File: config.mk
export PLATFORM = asap7
export DESIGN_NAME = alu_result_reader_flat
export DESIGN_NICKNAME = d
export VERILOG_FILES = /design/src/rtl/alu_pkg.sv /design/src/rtl/alu_result_reader_if.sv /design/src/rtl/alu_result_fifo_mem.sv /design/src/rtl/alu_result_reader.sv /design/src/flat_wrapper.sv
export SDC_FILE = /design/constraint.sdc
export NUM_CORES = 1
export LEC_CHECK = 0
export BUFFER_PORTS_ARGS = -buffer_cell BUFx2_ASAP7_75t_R
export CORE_ASPECT_RATIO = 0.9
export CORE_MARGIN = 1
export CORE_UTILIZATION = 46
export CORNER = WC
export CTS_CLUSTER_SIZE = 24
export DETAILED_ROUTE_END_ITERATION = 16
export PLACE_DENSITY = 0.67
export SYNTH_ARGS = -nofsm -noshare
export SYNTH_HDL_FRONTEND = slang
export SYNTH_SLANG_ARGS = --single-unit
File: constraint.sdc
# times in ps, capacitances in fF
create_clock -name clk -period 490 [get_ports clk]
set_input_delay 98 -clock clk [delete_from_list [all_inputs] [get_ports clk]]
set_output_delay 98 -clock clk [all_outputs]
set_load 0.5 [all_outputs]
File: src/rtl/alu_pkg.sv
// Shared types for the ALU result reader: flag layout and the packed FIFO entry.
package alu_pkg;
  localparam int unsigned ALU_FLAG_W = 3;
  localparam int unsigned ALU_DATA_W = 32;
  localparam int unsigned FLAG_C     = 2;
  localparam int unsigned FLAG_V     = 1;
  localparam int unsigned FLAG_Z     = 0;

  typedef logic [ALU_FLAG_W-1:0] alu_flags_t;

  typedef struct packed {
    alu_flags_t            flags;
    logic [ALU_DATA_W-1:0] data;
  } alu_entry_t;
endpackage

File: src/rtl/alu_result_reader_if.sv
// Register-watch inputs plus the valid/ready read port of the ALU result reader.
interface alu_result_reader_if #(
  parameter int unsigned WIDTH = 32,
  parameter int unsigned DEPTH = 4
);
  import alu_pkg::*;
  localparam int unsigned CNT_W = $clog2(DEPTH) + 1;

  logic              reg_en;
  logic [WIDTH-1:0]  reg_q;
  logic              reg_c;
  logic              reg_v;
  logic              reg_z;
  logic              rd_valid;
  logic              rd_ready;
  logic [WIDTH-1:0]  rd_data;
  alu_flags_t        rd_flags;
  logic [CNT_W-1:0]  count;
  logic              full;
  logic              drop;

  modport master (
    output reg_en, reg_q, reg_c, reg_v, reg_z, rd_ready,
    input  rd_valid, rd_data, rd_flags, count, full, drop
  );

  modport slave (
    input  reg_en, reg_q, reg_c, reg_v, reg_z, rd_ready,
    output rd_valid, rd_data, rd_flags, count, full, drop
  );
endinterface

File: src/rtl/alu_result_fifo_mem.sv
// DEPTH x DW register array: one synchronous write port, one asynchronous read port.
module alu_result_fifo_mem #(
  parameter int unsigned DW    = 35,
  parameter int unsigned DEPTH = 4
) (
  input  logic                     clk,
  input  logic                     i_wr_en,
  input  logic [$clog2(DEPTH)-1:0] i_wr_addr,
  input  logic [DW-1:0]            i_wr_data,
  input  logic [$clog2(DEPTH)-1:0] i_rd_addr,
  output logic [DW-1:0]            o_rd_data
);
  logic [DW-1:0] r_mem [DEPTH];

  // Storage is deliberately not reset; occupancy is tracked by the caller.
  always_ff @(posedge clk) begin
    if (i_wr_en) begin
      r_mem[i_wr_addr] <= i_wr_data;
    end
  end

  assign o_rd_data = r_mem[i_rd_addr];
endmodule

File: src/rtl/alu_result_reader.sv
// Samples the ALU result register one cycle after its write enable and queues samples.
// Optional ALU_READER_STICKY_EN adds sticky_clr / sticky_flags accumulation of pushed flags.
module alu_result_reader
  import alu_pkg::*;
#(
  parameter int unsigned WIDTH = 32,
  parameter int unsigned DEPTH = 4
) (
  input  logic                 clk,
  input  logic                 rst_n,
  alu_result_reader_if.slave   bus
`ifdef ALU_READER_STICKY_EN
  ,
  input  logic                 sticky_clr,
  output alu_flags_t           sticky_flags
`endif
);
  localparam int unsigned PTR_W   = $clog2(DEPTH);
  localparam int unsigned CNT_W   = PTR_W + 1;
  localparam int unsigned ENTRY_W = WIDTH + ALU_FLAG_W;

  logic               r_en_d;
  logic [PTR_W-1:0]   r_wr_ptr;
  logic [PTR_W-1:0]   r_rd_ptr;
  logic [CNT_W-1:0]   r_count;
  logic               r_drop;

  logic               w_full;
  logic               w_valid;
  logic               w_pop;
  logic               w_push;
  alu_flags_t         w_wr_flags;
  logic [ENTRY_W-1:0] w_wr_entry;
  logic [ENTRY_W-1:0] w_rd_entry;

  assign w_full     = (r_count == CNT_W'(DEPTH));
  assign w_valid    = (r_count != '0);
  assign w_pop      = w_valid && bus.rd_ready;
  // A full FIFO still accepts the sample when a pop frees a slot in the same cycle.
  assign w_push     = r_en_d && (!w_full || w_pop);
  assign w_wr_flags = {bus.reg_c, bus.reg_v, bus.reg_z};
  assign w_wr_entry = {w_wr_flags, bus.reg_q};

  alu_result_fifo_mem #(
    .DW    (ENTRY_W),
    .DEPTH (DEPTH)
  ) u_mem (
    .clk       (clk),
    .i_wr_en   (w_push),
    .i_wr_addr (r_wr_ptr),
    .i_wr_data (w_wr_entry),
    .i_rd_addr (r_rd_ptr),
    .o_rd_data (w_rd_entry)
  );

  // Pointers, occupancy, delayed enable and drop pulse.
  always_ff @(posedge clk or negedge rst_n) begin
    if (!rst_n) begin
      r_en_d   <= 1'b0;
      r_wr_ptr <= '0;
      r_rd_ptr <= '0;
      r_count  <= '0;
      r_drop   <= 1'b0;
    end else begin
      r_en_d <= bus.reg_en;
      r_drop <= r_en_d && w_full && !w_pop;
      if (w_push) r_wr_ptr <= r_wr_ptr + PTR_W'(1);
      if (w_pop)  r_rd_ptr <= r_rd_ptr + PTR_W'(1);
      case ({w_push, w_pop})
        2'b10:   r_count <= r_count + CNT_W'(1);
        2'b01:   r_count <= r_count - CNT_W'(1);
        default: r_count <= r_count;
      endcase
    end
  end

  assign bus.rd_valid = w_valid;
  assign bus.rd_data  = w_valid ? w_rd_entry[WIDTH-1:0] : '0;
  assign bus.rd_flags = w_valid ? w_rd_entry[ENTRY_W-1:WIDTH] : '0;
  assign bus.count    = r_count;
  assign bus.full     = w_full;
  assign bus.drop     = r_drop;

`ifdef ALU_READER_STICKY_EN
  alu_flags_t r_sticky;

  // A clear coinciding with an accepted push keeps only that push's flags.
  always_ff @(posedge clk or negedge rst_n) begin
    if (!rst_n) begin
      r_sticky <= '0;
    end else if (w_push) begin
      r_sticky <= sticky_clr ? w_wr_flags : (r_sticky | w_wr_flags);
    end else if (sticky_clr) begin
      r_sticky <= '0;
    end
  end

  assign sticky_flags = r_sticky;
`endif
endmodule

File: src/flat_wrapper.sv
// flat-port wrapper written by rule: the top's interface ports become plain ports
module alu_result_reader_flat import alu_pkg::*;
#(
  parameter int unsigned WIDTH = 32,
  parameter int unsigned DEPTH = 4
)
  (clk, rst_n, bus_reg_en, bus_reg_q, bus_reg_c, bus_reg_v, bus_reg_z, bus_rd_ready, bus_rd_valid, bus_rd_data, bus_rd_flags, bus_count, bus_full, bus_drop);
  alu_result_reader_if #(.WIDTH(WIDTH), .DEPTH(DEPTH)) bus_i ();
  input  logic clk;
  input  logic rst_n;
  input wire logic [$bits(bus_i.reg_en)-1:0] bus_reg_en;
  input wire logic [$bits(bus_i.reg_q)-1:0] bus_reg_q;
  input wire logic [$bits(bus_i.reg_c)-1:0] bus_reg_c;
  input wire logic [$bits(bus_i.reg_v)-1:0] bus_reg_v;
  input wire logic [$bits(bus_i.reg_z)-1:0] bus_reg_z;
  input wire logic [$bits(bus_i.rd_ready)-1:0] bus_rd_ready;
  output wire logic [$bits(bus_i.rd_valid)-1:0] bus_rd_valid;
  output wire logic [$bits(bus_i.rd_data)-1:0] bus_rd_data;
  output wire logic [$bits(bus_i.rd_flags)-1:0] bus_rd_flags;
  output wire logic [$bits(bus_i.count)-1:0] bus_count;
  output wire logic [$bits(bus_i.full)-1:0] bus_full;
  output wire logic [$bits(bus_i.drop)-1:0] bus_drop;
  assign bus_i.reg_en = bus_reg_en;
  assign bus_i.reg_q = bus_reg_q;
  assign bus_i.reg_c = bus_reg_c;
  assign bus_i.reg_v = bus_reg_v;
  assign bus_i.reg_z = bus_reg_z;
  assign bus_i.rd_ready = bus_rd_ready;
  assign bus_rd_valid = bus_i.rd_valid;
  assign bus_rd_data = bus_i.rd_data;
  assign bus_rd_flags = bus_i.rd_flags;
  assign bus_count = bus_i.count;
  assign bus_full = bus_i.full;
  assign bus_drop = bus_i.drop;
  alu_result_reader #(.WIDTH(WIDTH), .DEPTH(DEPTH)) u_core (.clk(clk), .rst_n(rst_n), .bus(bus_i));
endmodule
### Yosys cells after proc, flatten, opt, wreduce, memory -nomap -nowiden

Memories as Yosys holds them, arrays and structs flattened.
Cells that the tools add are included.

| storage, ports and cells | value |
|---|---|
| flip-flop bits (word level) | 9 |
| latch bits | 0 |
| memory bits (writable) | 140 |
| memory bits (read-only) | 0 |
| output and inout bits | 41 |
| word-level logic and storage cells | 27 |
| memories kept | 1 |

Memories:

| name | words | width | rd ports | clocked after memory_dff | wr ports | RTL line | source |
|---|---|---|---|---|---|---|---|
| u_core.u_mem.r_mem | 4 | 35 | 1 | 0 | 1 | alu_result_fifo_mem.sv:13 | `logic [DW-1:0] r_mem [DEPTH];` |

| cells by class | value |
|---|---|
| add/subtract/negate cells | 4 |
| multipliers | 0 |
| divide/modulo/power cells | 0 |
| $lt $le $gt $ge | 0 |
| equality and inequality tests | 3 |
| shift operators | 0 |
| mux-type cells | 5 |
| bitwise operators | 0 |
| reduce and logical (&&, ||, !) cells | 9 |

Operators by type and width:

| cell | number |
|---|---|
| two-way mux 32 bit | 1 |
| case mux 3 bit (2 select lines) | 1 |
| adder 2 x 1 -> 2 bit, second input constant | 2 |
| logical AND 1 bit | 4 |
| adder 3 x 1 -> 3 bit, second input constant | 1 |
| equality test 3 bit, second input constant | 1 |
| two-way mux 3 bit | 1 |
| nonzero test 3 bit | 1 |
| subtractor 3 x 1 -> 3 bit, second input constant | 1 |
| equality test 2 x 1 -> 1 bit, second input constant | 1 |
| equality test 2 bit, second input constant | 1 |
| zero test 1 bit | 2 |
| two-way mux 1 bit | 2 |
| nonzero test 2 bit | 1 |
| logical OR 1 bit | 1 |

### Depth between registers and ports, before layout

Gate-level depths: netlist (run 1).

| logic depth | value |
|---|---|
| word-level depth | 6 |
| gate-level depth with buffers | 7 |
| mapped depth without buffers | 4 |

### Hierarchy

Synthesis (run 1) repeated with hierarchy kept, for this count alone.

| second synthesis, totals | value |
|---|---|
| cells, all modules | 874 |
| area, all modules | 108.329 um^2 |

By module, submodules not included:

| module | times used | cells an instance | area an instance (um^2) | seq. area each (um^2) |
|---|---|---|---|---|
| alu_result_fifo_mem | 1 | 778 | 96.724 | 40.824 |
| alu_result_reader | 1 | 96 | 11.606 | 3.412 |

### Worst setup path after synthesis (run 1)

Ideal clock, no wire load.

| timing | value |
|---|---|
| path type | register -> output |
| start | reg u_core.r_count[1] (netlist: u_core.bus.count[1]) |
| end | out bus_rd_data[0] |
| arrival time | 323.0 ps |
| path slack | 69.0 ps |
| cell stages (with the launch flop) | 6 |
| cells stage by stage | DFFASRHQNx1 > AND2x4 > NAND2x1 > BUFx2 > BUFx2 > OA21x2 |

| on the way | value |
|---|---|
| word-level cells in the longest chain between the ends | 2 |

RTL lines:

| what | RTL line | source |
|---|---|---|
| from (decl) | alu_result_reader.sv:25 | `logic [CNT_W-1:0] r_count;` |
| from (signal assigned) | alu_result_reader.sv:70 | `2'b10: r_count <= r_count + CNT_W'(1);` |
| from (signal assigned) | alu_result_reader.sv:71 | `2'b01: r_count <= r_count - CNT_W'(1);` |
| from (signal assigned) | alu_result_reader.sv:72 | `default: r_count <= r_count;` |
| nonzero test 3 bit | alu_result_reader.sv:37 | `assign w_valid = (r_count != '0);` |
| two-way mux 32 bit | alu_result_reader.sv:78 | `assign bus.rd_data = w_valid ? w_rd_entry[WIDTH-1:0] : '0;` |
| to (decl) | flat_wrapper.sv:18 | `output wire logic [$bits(bus_i.rd_data)-1:0] bus_rd_data;` |

Every way passes these cells.

### Final worst setup path (run 1)

| timing | value |
|---|---|
| start | reg u_core.r_rd_ptr[1] |
| end | out bus_rd_flags[1] |

| on the way | value |
|---|---|
| word-level cells in the longest chain between the ends | 2 |

RTL lines:

| what | RTL line | source |
|---|---|---|
| from (decl) | alu_result_reader.sv:24 | `logic [PTR_W-1:0] r_rd_ptr;` |
| from (signal assigned) | alu_result_reader.sv:68 | `if (w_pop) r_rd_ptr <= r_rd_ptr + PTR_W'(1);` |
| memory read (4 x 35 bit) | - |  |
| two-way mux 3 bit | alu_result_reader.sv:79 | `assign bus.rd_flags = w_valid ? w_rd_entry[ENTRY_W-1:WIDTH] : '0;` |
| to (decl) | flat_wrapper.sv:19 | `output wire logic [$bits(bus_i.rd_flags)-1:0] bus_rd_flags;` |

Every way passes these cells.

==> impl_metrics.csv, run 1 <==
group,metric,value,unit
placed_design,place_hpwl,1230,µm
floorplanning,start_util,47.1,%
detailed_routing,first_pass_iters,3,
power,p_total,1.92,mW
sta,min_period,553,ps
detailed_routing,via_per_inst,7.21,
worst_setup_path,slowest_delay,108,ps
power,power.density,16000,nW/µm²
detailed_routing,top_layer,"M5",
detailed_routing,vias,7224,
worst_setup_path,worst-path-buf-inv,4,
sta,drv_slew,0,
placed_design,gp_congestion,0.546,
detailed_routing,wl_m4,209,µm
final_layout,syn_to_final_growth,19.3,%
job,drv_cap,0,
worst_setup_path,slowest_stage,"DFFASRHQNx1",
floorplanning,io_pins,80,
worst_setup_path,cp_top_family,"buffers and inverters",
detailed_routing,drc,0,
status,status,"finished, violations left",
final_layout,final_common_cell,"DFFHQNx1",
detailed_routing,drt_iter0_markers,165,
power,irDropWorstVdd,0.00591,V
power,p_seq_share,34.3,%
grt,grt_usage,9.28,%
sta,post-route-period-util,113,%
final_layout,diodes,0,
sta,slew-limit-headroom,21.8,%
floorplanning,die_y,16.1,µm
clock_network,cts.clk_slew.worst_paths,25,ps
power,power.internal,1.30,mW
clock_network,clock-root-buffer,"BUFx4",
floorplanning,die_x,17.6,µm
sta,fin_worst_skew,7.91,ps
worst_setup_path,startpoint_type,"flip-flop",
sta,rsz0062_at_grt,"true",
power,power.switching,619,µW
worst_setup_path,cp.required,392,ps
clock_network,cts_tree,"done",
floorplanning,std_cell_rows,51,
floorplanning,die_area,283,µm²
placed_design,io_buffers,79,
hold_path,hp-class,"input port to flip-flop",
power,swShare,32.2,%
synthesis,yosys_warnings,1,
worst_setup_path,worstPathMaxFanout,6,
worst_setup_path,end_kind,"output pin",
detailed_routing,route.m3.wl,1090,µm
detailed_routing,drt-m2-wl,822,µm
final_layout,final_cell_mix,"140 x DFFHQNx1, 108 x AO21x1, 107 x NAND2x1, 81 x BUFx2, 77 x INVx1",
worst_setup_path,worstPathCellList,"BUFx6f > BUFx12f > BUFx12f > OA211x2 > OA21x2 > BUFx3",
synthesis,yosysTopAreaCell,"DFFHQNx1",
worst_setup_path,crit_top_cell,"BUFx12f",
sta,worstMarginPinSlew,250,ps
placed_design,place_inst,936,
sta,setup_violations,35,
power,power_frac_comb,49.2,%
synthesis,ys_seq_area_share,43.8,%
sta,hold_viol_final,0,
grt,grt_pass1_wl,3350,µm
synthesis,ys_ff_latch,149,
synthesis,synth.top_cell.area_share,40.5,%
grt,grt_overflow,0,
detailed_routing,drt-wirelength-per-cell,2.18,µm
clock_network,cts.sinks,149,
grt,grt_pass1_vias,6784,
synthesis,synthTopCellsByArea,"DFFHQNx1 40%, NAND2x1 9.5%, AO21x1 9.5%",
worst_setup_path,cp.arrival,455,ps
placed_design,dpl_worst_slack,37.8,ps
clock_network,cts_buffers,17,
sta,setup_tns,-2104,ps
synthesis,ys.flop_type,"DFFHQNx1",
grt,grt_max_degree,71,
floorplanning,design.core.area,214,µm²
detailed_routing,finalWirelength,2180,µm
detailed_routing,drtAntennaViolNets,0,
synthesis,synth.distinct_cells,24,
power,power_frac_clock,16.6,%
sta,max_clock_freq,1810,MHz
final_layout,nets,926,
power,leakagePower,1390,nW
sta,fin_ws,-63.2,ps
final_layout,finalNonFillerCells,1002,
clock_network,clockBufferDepth,2,
synthesis,synth.avg_cell_area,0.128,µm²
clock_network,h-tree-depth,4,
worst_setup_path,critical_path_class,"flip-flop to output pin",
synthesis,syn_area,101,µm²
synthesis,syn-instance-count,786,
status,violations,"negative setup slack",
final_layout,fill_cells,1066,
final_layout,drive_above_1_share,36.3,%
synthesis,async_flop_share,6.04,%
clock_network,clock_latency,125,ps
-- cell families (layout without fill, tap and decap cells) --
family          count (synthesis)  count (layout)  synth area share (%)
simple gates                  197             197                  17.3
buf+inv                       142             248                  8.29
other cells                     1               9                0.0434
xor+xnor                        4               4                 0.636
compound gates                293             293                  29.9
flops                         149             149                  43.8
-- flip-flops by register name, indices dropped and copies added, names as in the netlist --
signal / cells
u_core.r_en_d: 1
u_core.bus.drop: 1
u_core.r_wr_ptr: 2
u_core.bus.count: 3
u_core.r_rd_ptr: 2
u_core.u_mem.r_mem: 140
-- timing repair --
item,in CTS,in global routing
gates cloned,10,5
hold buffers,4,0
setup endpoints to repair,36,37
pin swaps,5,3
setup buffers,10,6
resized for setup,63,26
endpoints found under the hold margin,10,0
-- power by group through the flow --
stage / logic, mW / registers [mW] / clock network (mW)
final: 0.944 / 0.658 / 0.318
after global routing: 0.992 / 0.668 / 0.329
after CTS: 0.905 / 0.660 / 0.320
after detailed placement: 0.811 / 0.669 / 0
after global placement: 0.802 / 0.667 / 0
after floorplan: 0.669 / 0.660 / 0
-- stage by stage --
step / hold slack (ps) / area [µm²] / utilization [%]
3_5_place_dp: 96.9 / 108 / 50.2
3_3_place_gp: 96.3 / 108 / 50.2
4_1_cts: 7.95 / 118 / 55.3
5_1_grt: 3.29 / 120 / 56.2
6_report: 9.29 / 120 / 56.2
2_1_floorplan: 69.8 / 101 / -
-- per-layer routing --
metal / vias up / GRT usage [%]
M2: 3943 / 21.1
M6: 0 / 0
M7: - / 0
M1: 2798 / -
M3: 416 / 18.6
M4: 67 / 3.09
M5: 0 / 2.48
-- worst paths after layout --
kind	start	endpoint	slack, ps	cells past startpoint
worst min register to register	u_core.u_mem.r_mem[3][23]$_DFFE_PP_	u_core.u_mem.r_mem[3][23]$_DFFE_PP_	98	2
worst min-delay path	bus_reg_q[27]	u_core.u_mem.r_mem[2][27]$_DFFE_PP_	9	2
worst max register to register	u_core.bus.count[2]$_DFFE_PN0P_	u_core.u_mem.r_mem[2][17]$_DFFE_PP_	68	6
max in group asynchronous	rst_n	u_core.r_rd_ptr[1]$_DFFE_PN0P_	439	3
min in group asynchronous	rst_n	u_core.bus.drop$_DFF_PN0_	17	3
worst max-delay path	u_core.r_rd_ptr[1]$_DFFE_PN0P_	bus_rd_flags[1]	-63	6
-- area by class of cell --
| type | count | area (µm²) | area share (%) |
|---|---|---|---|
| sequential | 149 | 44.2 | 36.8 |
| multi-input combinational | 494 | 48.4 | 40.2 |
| inverter | 80 | 3.63 | 3.02 |
| clock buffer | 27 | 5.99 | 4.98 |
| timing repair buffer | 133 | 14.0 | 11.7 |
| timing repair inverter | 3 | 0.219 | 0.182 |
| clock inverter | 5 | 0.437 | 0.363 |
| tie | 9 | 0.394 | 0.327 |
| tap | 102 | 2.97 | 2.47 |
-- Yosys cell counts, types with 2 or more instances --
master	count
NAND2x1	110
OA21x2	70
OR3x1	3
AND3x1	4
BUFx2	48
AO21x1	109
BUFx4f	3
AOI21x1	38
BUFx3	10
NOR2x1	73
DFFASRHQNx1	9
DFFHQNx1	140
AOI211x1	3
OR2x2	2
INVx1	80
XNOR2x2	4
AND2x4	2
OA211x2	72
-- worst reg2reg max path, stage by stage, from the launching register on --
cell	delay [ps]
DFFASRHQNx1	102
BUFx3	52
NOR2x2	32
AOI211x1	31
BUFx6f	96
NOR2x1	60
AO21x1	39
Power figures use the tool's default switching activity.
==> run 2, diff against run 1 <==
Settings changed: CORE_UTILIZATION 46 to 40, PLACE_DENSITY 0.67 to not set.
==> run 2 against run 1 <==
Against the previous run:
- the run still ends with negative setup slack unresolved
- clock skew down 0.13 ps
- sequential power about the same
- final cell count down 0.50%
- setup slack better by 10 ps
- global-route usage down 1.6 points
- largest power group unchanged
==> impl_metrics.csv, run 2 (synthesis results as in run 1) <==
group,metric,value,unit
worst_setup_path,rrSetupSlack,86,ps
worst_setup_path,end_kind,"output pin",
power,irDropWorstVdd,0.00582,V
floorplanning,design.core.area,248,µm²
clock_network,h-tree-depth,4,
floorplanning,die_y,17.1,µm
detailed_routing,drt_iter0_markers,142,
floorplanning,std_cell_rows,55,
worst_setup_path,slowest_stage,"DFFASRHQNx1",
detailed_routing,via_per_inst,6.89,
final_layout,largest_reg_flops,140,
hold_path,min_from,"bus_reg_q[16]",
worst_setup_path,worstPathMaxFanout,7,
clock_network,clock_latency,123,ps
hold_path,hold_path_end,"u_core.u_mem.r_mem[0][16]$_DFFE_PP_",
worst_setup_path,slowest_delay,98,ps
sta,post-route-period-util,111,%
sta,max_clock_freq,1840,MHz
sta,slew-limit-headroom,35.8,%
floorplanning,io_pins,80,
clock_network,cts_tree,"done",
detailed_routing,finalWirelength,2000,µm
worst_setup_path,cp.required,392,ps
worst_setup_path,worstPathCellList,"BUFx6f > BUFx6f > NAND2x1 > OA211x2 > OA21x2 > BUFx2",
sta,rsz0062_at_grt,"true",
final_layout,diodes,0,
final_layout,final_area,117,µm²
sta,hold_viol_final,0,
final_layout,largest_register,"u_core.u_mem.r_mem",
final_layout,syn_to_final_growth,15.5,%
floorplanning,die_x,18.7,µm
clock_network,clockBufferDepth,2,
placed_design,place_hpwl,1200,µm
final_layout,final_cell_mix,"140 x DFFHQNx1, 109 x NAND2x1, 108 x AO21x1, 87 x BUFx2, 77 x INVx1",
floorplanning,die_area,320,µm²
sta,setup_violations,35,
worst_setup_path,r2r_cells,3,
grt,grt_max_degree,57,
hold_path,hold_depth,2,
placed_design,place_area,108,µm²
placed_design,dpl_worst_slack,32.4,ps
placed_design,io_buffers,79,
worst_setup_path,r2r-start,"u_core.r_wr_ptr[1]$_DFFE_PN0P_",
placed_design,gp_congestion,0.529,
sta,fin_ws,-53.0,ps
final_layout,drive_above_1_share,35.2,%
final_layout,final_common_cell,"DFFHQNx1",
sta,fin_worst_skew,7.78,ps
worst_setup_path,crit_top_cell,"BUFx6f",
detailed_routing,drc,0,
floorplanning,start_util,40.7,%
clock_network,clock-root-buffer,"BUFx4",
detailed_routing,first_pass_iters,3,
grt,grt_overflow,0,
detailed_routing,drtAntennaViolNets,0,
worst_setup_path,cp.arrival,445,ps
detailed_routing,vias,6865,
final_layout,nets,914,
final_layout,fill_cells,1350,
sta,worstMarginPinSlew,206,ps
detailed_routing,drt-wirelength-per-cell,2.01,µm
status,violations,"negative setup slack",
sta,drv_slew,0,
worst_setup_path,timing.rr.end,"u_core.u_mem.r_mem[1][23]$_DFFE_PP_",
grt,grt_pass1_vias,6267,
job,drv_cap,0,
clock_network,cts_buffers,17,
sta,min_period,543,ps
power,power.density,15400,nW/µm²
power,leakagePower,1290,nW
grt,grt_usage,7.68,%
worst_setup_path,startpoint_type,"flip-flop",
worst_setup_path,critical_path_class,"flip-flop to output pin",
clock_network,cts.sinks,149,
hold_path,hp-class,"input port to flip-flop",
clock_network,cts.clk_slew.worst_paths,25,ps
grt,grt_pass1_wl,3120,µm
status,status,"finished, violations left",
run 2: changes by cell type in the layout (fill, tap and decap cells not counted), moves of 3 or more:
cell | previous run | this run
BUFx12f | 13 | 5
BUFx2 | 81 | 87
BUFx24 | 4 | 1
BUFx3 | 20 | 15
run 2: layer usage:
| metal | routed length, µm | vias to the layer above | GRT usage (%) |
|---|---|---|---|
| M5 | 43 | 0 | 1.77 |
| M4 | 156 | 54 | 2.63 |
| M3 | 912 | 290 | 14.7 |
| M7 | 0 | - | 0 |
| M6 | 0 | 0 | 0 |
| M1 | - | 2773 | - |
| M2 | 891 | 3748 | 18.5 |
run 2: final cells by class:
class / instances / area (µm²) / area share [%]
sequential: 149 / 44.2 / 38.0
clock buffer: 26 / 4.83 / 4.14
inverter: 80 / 3.59 / 3.08
multi-input combinational: 494 / 48.3 / 41.5
tie: 9 / 0.394 / 0.338
clock inverter: 5 / 0.394 / 0.338
timing repair buffer: 124 / 11.6 / 9.92
tap: 110 / 3.21 / 2.75
run 2: worst max-delay path by stage:
stage / depth (start not counted) / end / slack [ps] / startpoint
global route: 6 / bus_rd_flags[1] / -71 / u_core.r_rd_ptr[0]$_DFFE_PN0P_
floorplan: 5 / bus_rd_data[0] / 69 / u_core.bus.count[1]$_DFFE_PN0P_
detailed placement: 5 / bus_rd_flags[1] / 32 / u_core.r_rd_ptr[0]$_DFFE_PN0P_
finish: 6 / bus_rd_data[27] / -53 / u_core.r_rd_ptr[0]$_DFFE_PN0P_
CTS: 6 / bus_rd_data[13] / -53 / u_core.r_rd_ptr[0]$_DFFE_PN0P_
global placement: 5 / bus_rd_data[21] / 29 / u_core.r_rd_ptr[0]$_DFFE_PN0P_
run 2: report_power, final:
group	leakage, nW	total (mW)	switching, mW	internal (mW)
clock network	103	0.268	0.108	0.160
registers	452	0.657	0.107	0.550
logic	737	0.868	0.369	0.498
total	1290	1.79	0.583	1.21
run 2: timing repair:
item | 4_1_cts | 5_1_grt
endpoints found under the setup margin | 36 | 37
hold buffers | 4 | 0
gates cloned | 5 | 3
gates resized for setup | 51 | 8
pin swaps | 10 | 0
hold endpoints to repair | 10 | 0
setup buffers | 2 | 3
run 2: critical path: cells and delay by family, from the launching register on:
kind / cells / cell delay [ps]
AO/OA/AOI/OAI: 2 / 93
flip-flops: 1 / 98
buffers and inverters: 3 / 114
AND/OR/NAND/NOR: 1 / 14
run 2: per-stage QoR:
stage          total power, mW  hold slack (ps)  TNS, ps  std cells  utilization [%]
2_1_floorplan             1.33             69.8        0        794                -
3_3_place_gp              1.48             96.1        0        949             43.6
3_5_place_dp              1.48             96.7        0        949             43.6
4_1_cts                   1.79             10.3    -1782        991             46.8
5_1_grt                   1.87             6.44    -2358        997             47.0
6_report                  1.79             12.1    -1752        997             47.0
